===== config.mk =====
export PLATFORM = asap7
export DESIGN_NAME = load_store_unit
export DESIGN_NICKNAME = d
export VERILOG_FILES = /design/src/rtl/load_store_unit.sv
export SDC_FILE = /design/constraint.sdc
export NUM_CORES = 1
export LEC_CHECK = 0
export ABC_AREA = 1
export BUFFER_PORTS_ARGS = -buffer_cell BUFx2_ASAP7_75t_R
export CORE_MARGIN = 1
export CORE_UTILIZATION = 40
export CORNER = BC
export DETAILED_ROUTE_END_ITERATION = 6
export GPL_TIMING_DRIVEN = 1
export PLACE_DENSITY = 0.68
export SLEW_MARGIN = 5
export SYNTH_ARGS = -nofsm -noshare
export SYNTH_HDL_FRONTEND = slang
export SYNTH_SLANG_ARGS = --single-unit

===== constraint.sdc =====
# times in ps, capacitances in fF
create_clock -name clk -period 270 [get_ports clk]
set_input_delay 27 -clock clk [delete_from_list [all_inputs] [get_ports clk]]
set_output_delay 27 -clock clk [all_outputs]
set_load 0.5 [all_outputs]

===== src/rtl/load_store_unit.sv =====
// load_store_unit: one RV32I load or store per request, bridged onto a
// valid/ready data-memory channel with a separate read-response strobe.
// Decodes and checks the request at accept time, places store bytes on the
// correct lanes, and extracts and extends load data into a one-cycle response.
module load_store_unit #(
  parameter int unsigned MAX_WAIT = 255
) (
  input  logic        clk,
  input  logic        rst_n,
  input  logic        req_valid,
  output logic        req_ready,
  input  logic        req_we,
  input  logic [2:0]  req_funct3,
  input  logic [31:0] req_addr,
  input  logic [31:0] req_wdata,
  output logic        mem_valid,
  input  logic        mem_ready,
  output logic [31:0] mem_addr,
  output logic        mem_we,
  output logic [3:0]  mem_be,
  output logic [31:0] mem_wdata,
  input  logic        mem_rvalid,
  input  logic [31:0] mem_rdata,
  output logic        rsp_valid,
  output logic [31:0] rsp_rdata,
  output logic        rsp_fault,
  output logic        busy
);

  localparam logic [1:0] ST_IDLE = 2'd0;
  localparam logic [1:0] ST_REQ  = 2'd1;
  localparam logic [1:0] ST_WAIT = 2'd2;
  localparam logic [1:0] ST_DONE = 2'd3;

  // Counter value seen on the last permitted cycle in REQ or WAIT.
  localparam logic [7:0] LAST_CNT = 8'(MAX_WAIT - 1);

  // funct3 encodings (size in [1:0], unsigned flag in [2])
  localparam logic [2:0] F3_B  = 3'b000;
  localparam logic [2:0] F3_H  = 3'b001;
  localparam logic [2:0] F3_W  = 3'b010;
  localparam logic [2:0] F3_BU = 3'b100;
  localparam logic [2:0] F3_HU = 3'b101;

  // FSM and captured-operation state
  logic [1:0]  state_reg, state_next;
  logic [7:0]  cnt_reg, cnt_next;
  logic        we_reg;
  logic [2:0]  funct3_reg;
  logic [1:0]  offset_reg;
  logic [31:0] addr_reg;
  logic [3:0]  be_reg;
  logic [31:0] wdata_reg;
  logic [31:0] rdata_reg;
  logic        fault_reg;

  // Request decode
  logic        funct3_ok;
  logic        misaligned;
  logic        accept_fault;
  logic        accept;
  logic [3:0]  lane_be;
  logic [31:0] lane_wdata;

  // Progress / timeout
  logic        cnt_last;
  logic        timeout;

  // Load extraction
  logic [7:0]  rd_byte [4];
  logic [7:0]  sel_byte;
  logic [15:0] sel_half;
  logic [31:0] load_value;

  assign accept   = req_valid && (state_reg == ST_IDLE);
  assign cnt_last = (cnt_reg == LAST_CNT);

  // Legal funct3 check: stores allow B/H/W only, loads also allow BU/HU.
  always_comb begin
    funct3_ok = 1'b0;
    if (req_we) begin
      funct3_ok = (req_funct3 == F3_B) || (req_funct3 == F3_H) ||
                  (req_funct3 == F3_W);
    end else begin
      funct3_ok = (req_funct3 == F3_B)  || (req_funct3 == F3_H)  ||
                  (req_funct3 == F3_W)  || (req_funct3 == F3_BU) ||
                  (req_funct3 == F3_HU);
    end
  end

  // Natural-alignment check based on the access size in funct3[1:0].
  always_comb begin
    misaligned = 1'b0;
    case (req_funct3[1:0])
      2'b01:   misaligned = req_addr[0];
      2'b10:   misaligned = |req_addr[1:0];
      default: misaligned = 1'b0;
    endcase
  end

  assign accept_fault = !funct3_ok || misaligned;

  // Store lane placement; data is replicated so every enabled lane sees it.
  always_comb begin
    lane_be    = 4'b1111;
    lane_wdata = req_wdata;
    case (req_funct3[1:0])
      2'b00: begin
        lane_be    = 4'b0001 << req_addr[1:0];
        lane_wdata = {4{req_wdata[7:0]}};
      end
      2'b01: begin
        lane_be    = req_addr[1] ? 4'b1100 : 4'b0011;
        lane_wdata = {2{req_wdata[15:0]}};
      end
      default: begin
        lane_be    = 4'b1111;
        lane_wdata = req_wdata;
      end
    endcase
  end

  // Split the read word into byte lanes so the byte offset can index them.
  generate
    for (genvar gi = 0; gi < 4; gi++) begin : g_rd_lane
      assign rd_byte[gi] = mem_rdata[8*gi +: 8];
    end
  endgenerate

  assign sel_byte = rd_byte[offset_reg];
  assign sel_half = offset_reg[1] ? mem_rdata[31:16] : mem_rdata[15:0];

  // Align and sign/zero-extend the returned word for the captured load type.
  always_comb begin
    load_value = 32'd0;
    case (funct3_reg)
      F3_B:    load_value = {{24{sel_byte[7]}}, sel_byte};
      F3_H:    load_value = {{16{sel_half[15]}}, sel_half};
      F3_W:    load_value = mem_rdata;
      F3_BU:   load_value = {24'd0, sel_byte};
      F3_HU:   load_value = {16'd0, sel_half};
      default: load_value = 32'd0;
    endcase
  end

  // Next state and wait counter; progress beats timeout on the last cycle.
  always_comb begin
    state_next = state_reg;
    cnt_next   = cnt_reg;
    timeout    = 1'b0;
    case (state_reg)
      ST_IDLE: begin
        cnt_next = 8'd0;
        if (req_valid) begin
          state_next = accept_fault ? ST_DONE : ST_REQ;
        end
      end
      ST_REQ: begin
        if (mem_ready) begin
          state_next = we_reg ? ST_DONE : ST_WAIT;
          cnt_next   = 8'd0;
        end else if (cnt_last) begin
          state_next = ST_DONE;
          timeout    = 1'b1;
        end else begin
          cnt_next = cnt_reg + 8'd1;
        end
      end
      ST_WAIT: begin
        if (mem_rvalid) begin
          state_next = ST_DONE;
        end else if (cnt_last) begin
          state_next = ST_DONE;
          timeout    = 1'b1;
        end else begin
          cnt_next = cnt_reg + 8'd1;
        end
      end
      default: begin
        state_next = ST_IDLE;
      end
    endcase
  end

  // State register; reset abandons any open operation immediately.
  always_ff @(posedge clk or negedge rst_n) begin
    if (!rst_n) begin
      state_reg <= ST_IDLE;
      cnt_reg   <= 8'd0;
    end else begin
      state_reg <= state_next;
      cnt_reg   <= cnt_next;
    end
  end

  // Capture the operation at accept; it stays frozen while the request is open.
  always_ff @(posedge clk or negedge rst_n) begin
    if (!rst_n) begin
      we_reg     <= 1'b0;
      funct3_reg <= 3'b000;
      offset_reg <= 2'b00;
      addr_reg   <= 32'd0;
      be_reg     <= 4'b0000;
      wdata_reg  <= 32'd0;
    end else if (accept) begin
      we_reg     <= req_we;
      funct3_reg <= req_funct3;
      offset_reg <= req_addr[1:0];
      addr_reg   <= {req_addr[31:2], 2'b00};
      be_reg     <= req_we ? lane_be : 4'b1111;
      wdata_reg  <= req_we ? lane_wdata : 32'd0;
    end
  end

  // Response data and fault flag; both clear at accept so stores/faults return 0.
  always_ff @(posedge clk or negedge rst_n) begin
    if (!rst_n) begin
      rdata_reg <= 32'd0;
      fault_reg <= 1'b0;
    end else if (accept) begin
      rdata_reg <= 32'd0;
      fault_reg <= accept_fault;
    end else if ((state_reg == ST_WAIT) && mem_rvalid) begin
      rdata_reg <= load_value;
    end else if (timeout) begin
      fault_reg <= 1'b1;
    end
  end

  assign req_ready = (state_reg == ST_IDLE);
  assign busy      = (state_reg != ST_IDLE);
  assign mem_valid = (state_reg == ST_REQ);
  assign mem_addr  = addr_reg;
  assign mem_we    = mem_valid && we_reg;
  assign mem_be    = mem_valid ? be_reg : 4'b0000;
  assign mem_wdata = wdata_reg;
  assign rsp_valid = (state_reg == ST_DONE);
  assign rsp_rdata = rdata_reg;
  assign rsp_fault = rsp_valid && fault_reg;

endmodule


==> out/results.ini, run 1 <==
[detailed_routing]
routed_wl_um=2510
drt.antenna.violating_nets=0
drt_first_pass_iters=4
route.detailed.drc=0
viasPerCell=6.158
drt_iter0_drc=141
m2_length_um=878
wl_per_cell_um=1.828
wl_m3_um=1249
dr_wl_m4_um=281
vias=8455

[clock_tree]
clk_path_buf_depth=2
cts.sinks=115
cts_setup_buffers=0
hold_buffers=183
cts-resized-gates=0
cts_buffers=17
h-tree-depth=4
cts.clk_slew.worst_paths_ps=13
cts_tree=done
cts_root_buf=BUFx4
clock_latency_ps=62

[logic_synthesis]
synth-seq-area-share=0.4331
synth.distinct_cells=35
yosys_warnings=1
synth_most_common_cell=INVx1
syn_inst=726
synth_seq_cells=115
synth_top_area_cell=DFFASRHQNx1
netlist_top_cells_area=DFFASRHQNx1 (43%), NAND2x2 (7.1%), INVx1 (6.4%)
syn_area_um2=100.7
ys_async_sr_fraction=1.000
ys.flop_type=DFFASRHQNx1
synth_common_cells=INVx1 (148), DFFASRHQNx1 (115), NAND2x1 (61)
synth_top_area_share=0.4331
postSynthAreaPerCell_um2=0.1387

[hold_path]
min_path_cells=4
min_from=req_wdata[1]
min_to=mem_wdata[1]
hold_path.class=primary input to flip-flop

[sta]
rsz0062_at_grt=no
slew-limit-headroom=0.5124
finalHoldViolations=0
drv_slew=0
finalCritPeriodShare=0.8963
setup_viol=0
fmax_mhz=4132
fin_ws_ps=28.01
tns_ps=0
worst_clock_skew_ps=4.024
fin_crit_ps=242.0
worstMarginPinSlew_ps=156.0

[worst_setup_path]
crit_start=state_reg[1]
ff2ff_path_depth=5
endpoint_kind=flip-flop
r2r_start=state_reg[1]
cp_data_arrival_time_ps=299
r2r-end=mem_addr[11]
worst-setup-path-type=flip-flop to flip-flop
cp_max_fo=60
startpoint_type=flip-flop
r2r_setup_slack_ps=28
critPathRequiredTime_ps=327

[power_and_ir_drop]
power_frac_clock=0.195
power_density_mw_per_mm2=27030
peakVddDrop_v=0.009795
combPwrFrac=0.510
leakagePower_nw=68.69
p_int_mw=2.250
pwr-share-seq=0.296
switching_share=0.4155
switchingPower_mw=1.599

[place]
dp_hpwl_um=1773
place_ws_ps=50.95
dpl_cell_area_um2=121.8
port_buffers=208
gp_congestion=0.5718

[grt]
grt_first_pass_wirelength_um=3947
grt_pass1_vias=7999
overflow=0
grt.total_usage=0.09488
grt_max_degree=61

[final_layout]
multi_input_area_um2=45.65
area_delta_synth_final_pct=41.47
fillers=1276
final_area_um2=142.4
n_antenna_cell=0
post_route_cells_drive_above_1_share=0.4399
nets=1349
seqCellArea_um2=43.59

[floorplanning]
io_pins=211
die_height_um=17.86
rows=58
dieWidth_um=17.86
core_area_um2=247.8
dieArea_um2=319.1
floorplan.initialDensity=0.4063

[run_status]
outcome=finished, final reports clean

[run]
drv_cap=0

[area by class of cell]
class | instances | share of cell area
Tie cell | 117 | 0.03594
Multi-Input combinational cell | 413 | 0.3206
Timing Repair Buffer | 424 | 0.2202
Sequential cell | 115 | 0.3061
Clock buffer | 17 | 0.02365
Tap cell | 116 | 0.02375
Clock inverter | 15 | 0.02037
Inverter | 156 | 0.04935
[routing by layer]
layer	GRT usage	part of all wire
M2	0.2085	0.35
M3	0.1932	0.50
M4	0.03750	0.11
M5	0.02618	0.040
M6	0	0
M7	0	0
[power groups by stage]
stage | registers (mW) | logic (mW) | clock network [mW]
after floorplan | 1.09 | 1.49 | 0
after global placement | 1.14 | 1.81 | 0
after detailed placement | 1.15 | 1.82 | 0
after CTS | 1.14 | 1.96 | 0.756
after global routing | 1.15 | 2.06 | 0.778
final | 1.14 | 1.96 | 0.749
[worst max-delay path: stages (launching register included)]
cell and delay, ps:
DFFASRHQNx1 64, AND3x2 39, BUFx3 55, NOR2x1 19, AO21x1 19, BUFx2 14
[through the flow]
stage	std cells	util	hold slack, ps	power (mW)
after floorplan	841	-	10.10	2.580
after global placement	1144	0.4915	38.83	2.951
after detailed placement	1144	0.4915	38.86	2.963
after CTS	1359	0.5706	0.01114	3.850
after global routing	1373	0.5747	0.08820	3.985
final	1373	0.5747	2.431	3.849
[cell usage in the layout, fill, tap and decap left out, types with 20 or more instances in the layout]
cell type,count
BUFx2,405
NAND2x2,49
NOR2x1,51
DFFASRHQNx1,115
AO21x1,57
AND3x1,20
INVx1,148
AO22x1,24
AND2x2,21
NAND2x1,61
OAI22x1,36
OAI21x1,49
TIEHIx1,115
[worst max-delay path by stage]
stage / slack [ps] / end / depth (start not counted)
6_report: 28 / mem_addr[11] / 5
5_1_grt: 24 / mem_addr[13] / 5
3_3_place_gp: 52 / rsp_rdata[22] / 5
2_1_floorplan: 91 / rsp_rdata[19] / 8
4_1_cts: 36 / mem_wdata[29] / 6
3_5_place_dp: 51 / rsp_rdata[9] / 5
[cells by family after synthesis]
family	after synthesis	share of synthesized area
simple gates	216	0.2215
compound gates	197	0.2319
buf+inv	196	0.1127
flops	115	0.4331
other cells	2	0.0008691
No activity file was read; power rests on OpenSTA's default activity.
==> inputs of run 2 (changes only) <==
Settings changed: CORE_UTILIZATION 40 to 39, PLACE_DENSITY 0.68 to 0.67.
==> out/results.ini, run 2 (synthesis gave the netlist of run 1 again) <==
[sta]
rsz0062_at_grt=no
finalHoldViolations=0
finalCritPeriodShare=0.8725
worst_clock_skew_ps=3.425
slew-limit-headroom=0.5825
fmax_mhz=4245
fin_crit_ps=235.6
drv_slew=0
worstMarginPinSlew_ps=133.6
tns_ps=0
setup_viol=0

[detailed_routing]
wl_per_cell_um=1.816
drt_iter0_drc=151
drt_first_pass_iters=4
route.detailed.drc=0
vias=8333
routed_wl_um=2459
viasPerCell=6.154
drt.antenna.violating_nets=0

[clock_tree]
clock_latency_ps=61
cts.sinks=115
cts_tree=done
cts_root_buf=BUFx4
cts_setup_buffers=0
hold_buffers=178
h-tree-depth=4
cts_buffers=17
cts.clk_slew.worst_paths_ps=12
cts-resized-gates=0
clk_path_buf_depth=2

[grt]
grt.total_usage=0.09216
grt_first_pass_wirelength_um=3872
grt_pass1_vias=7947
overflow=0
grt_max_degree=59

[final_layout]
final_area_um2=140.3
final_common_cell=BUFx2
fillers=1343
area_delta_synth_final_pct=39.37
final_cell_mix=BUFx2 (388), INVx1 (148), DFFASRHQNx1 (115), TIEHIx1 (115), NAND2x1 (61)
stdcell_count=1354
nets=1328
n_antenna_cell=0
post_route_cells_drive_above_1_share=0.4304

[worst_setup_path]
cp_max_fo=58
crit_start=state_reg[1]
r2r-end=mem_addr[2]
critPathRequiredTime_ps=326
ff2ff_path_depth=5
cp_data_arrival_time_ps=291
cp-endpoint=mem_addr[2]
endpoint_kind=flip-flop
startpoint_type=flip-flop
r2r_setup_slack_ps=34
r2r_start=state_reg[1]
worst-setup-path-type=flip-flop to flip-flop

[power_and_ir_drop]
leakagePower_nw=67.86
peakVddDrop_v=0.008559
power_density_mw_per_mm2=27070

[hold_path]
hold_path.class=primary input to flip-flop

[place]
gp_congestion=0.5642
dp_hpwl_um=1776
dp.cells=1142
dpl_cell_area_um2=121.7
port_buffers=208

[floorplanning]
rows=59
io_pins=211
dieWidth_um=18.07
core_area_um2=255.5
dieArea_um2=326.3
die_height_um=18.07
floorplan.initialDensity=0.3940

[run_status]
outcome=finished, final reports clean

[run]
drv_cap=0

run 2: cell count changes in the layout (fill, tap and decap cells not counted), moves of 4 or more:
cell / previous run / this run
BUFx6f: 3 / 7
BUFx2: 405 / 388
INVx4: 1 / 6
CKINVDCx6p67: 4 / 0
BUFx3: 16 / 8
run 2: stage by stage:
stage | hold slack, ps | total power, mW | utilization | setup WS [ps]
detailed placement | 38.98 | 2.947 | 0.4764 | 61.14
floorplan | 10.10 | 2.580 | - | 91.31
CTS | 0.02961 | 3.806 | 0.5485 | 45.73
global placement | 39.02 | 2.937 | 0.4764 | 65.58
global route | 0.1643 | 3.935 | 0.5491 | 36.85
finish | 2.861 | 3.798 | 0.5491 | 34.42
run 2: final cells by class:
cell class	instances	area (um^2)	area share
Clock buffer	17	3.368	0.02401
Clock inverter	15	2.085	0.01486
Inverter	156	7.028	0.05009
Multi-Input combinational cell	413	45.65	0.3254
Sequential cell	115	43.59	0.3107
Tap cell	118	3.441	0.02453
Tie cell	117	5.118	0.03648
Timing Repair Buffer	403	30.01	0.2139
run 2: report_power, final:
part,internal [mW],switching (mW)
logic,0.887,1.05
registers,0.950,0.189
clock network,0.388,0.334
run 2: metal layers:
layer,share of wire,global-route usage,vias up,routed length (um)
M7,0,0,-,0
M6,0,0,0,0
M5,0.038,0.02329,0,93
M4,0.12,0.04312,121,287
M3,0.49,0.1883,496,1202
M2,0.36,0.1969,4540,875
M1,-,-,3176,-
run 2: critical path, cell delays in order, from the launching register on:
cell and delay, ps:
DFFASRHQNx1 72, AND3x2 42, BUFx6f 21, NOR2x1 19
AO21x1 19, BUFx2 14
run 2: how the worst min path moves through the flow:
stage | to | slack, ps | startpoint | cells past startpoint
6_report | mem_addr[16] | 3 | req_addr[16] | 4
2_1_floorplan | be_reg[0] | 10 | rst_n | 0
4_1_cts | mem_addr[24] | 0.03 | req_addr[24] | 4
5_1_grt | mem_addr[16] | 0.2 | req_addr[16] | 4
3_5_place_dp | mem_wdata[15] | 39 | mem_wdata[15] | 1
3_3_place_gp | cnt_reg[5] | 39 | cnt_reg[5] | 1
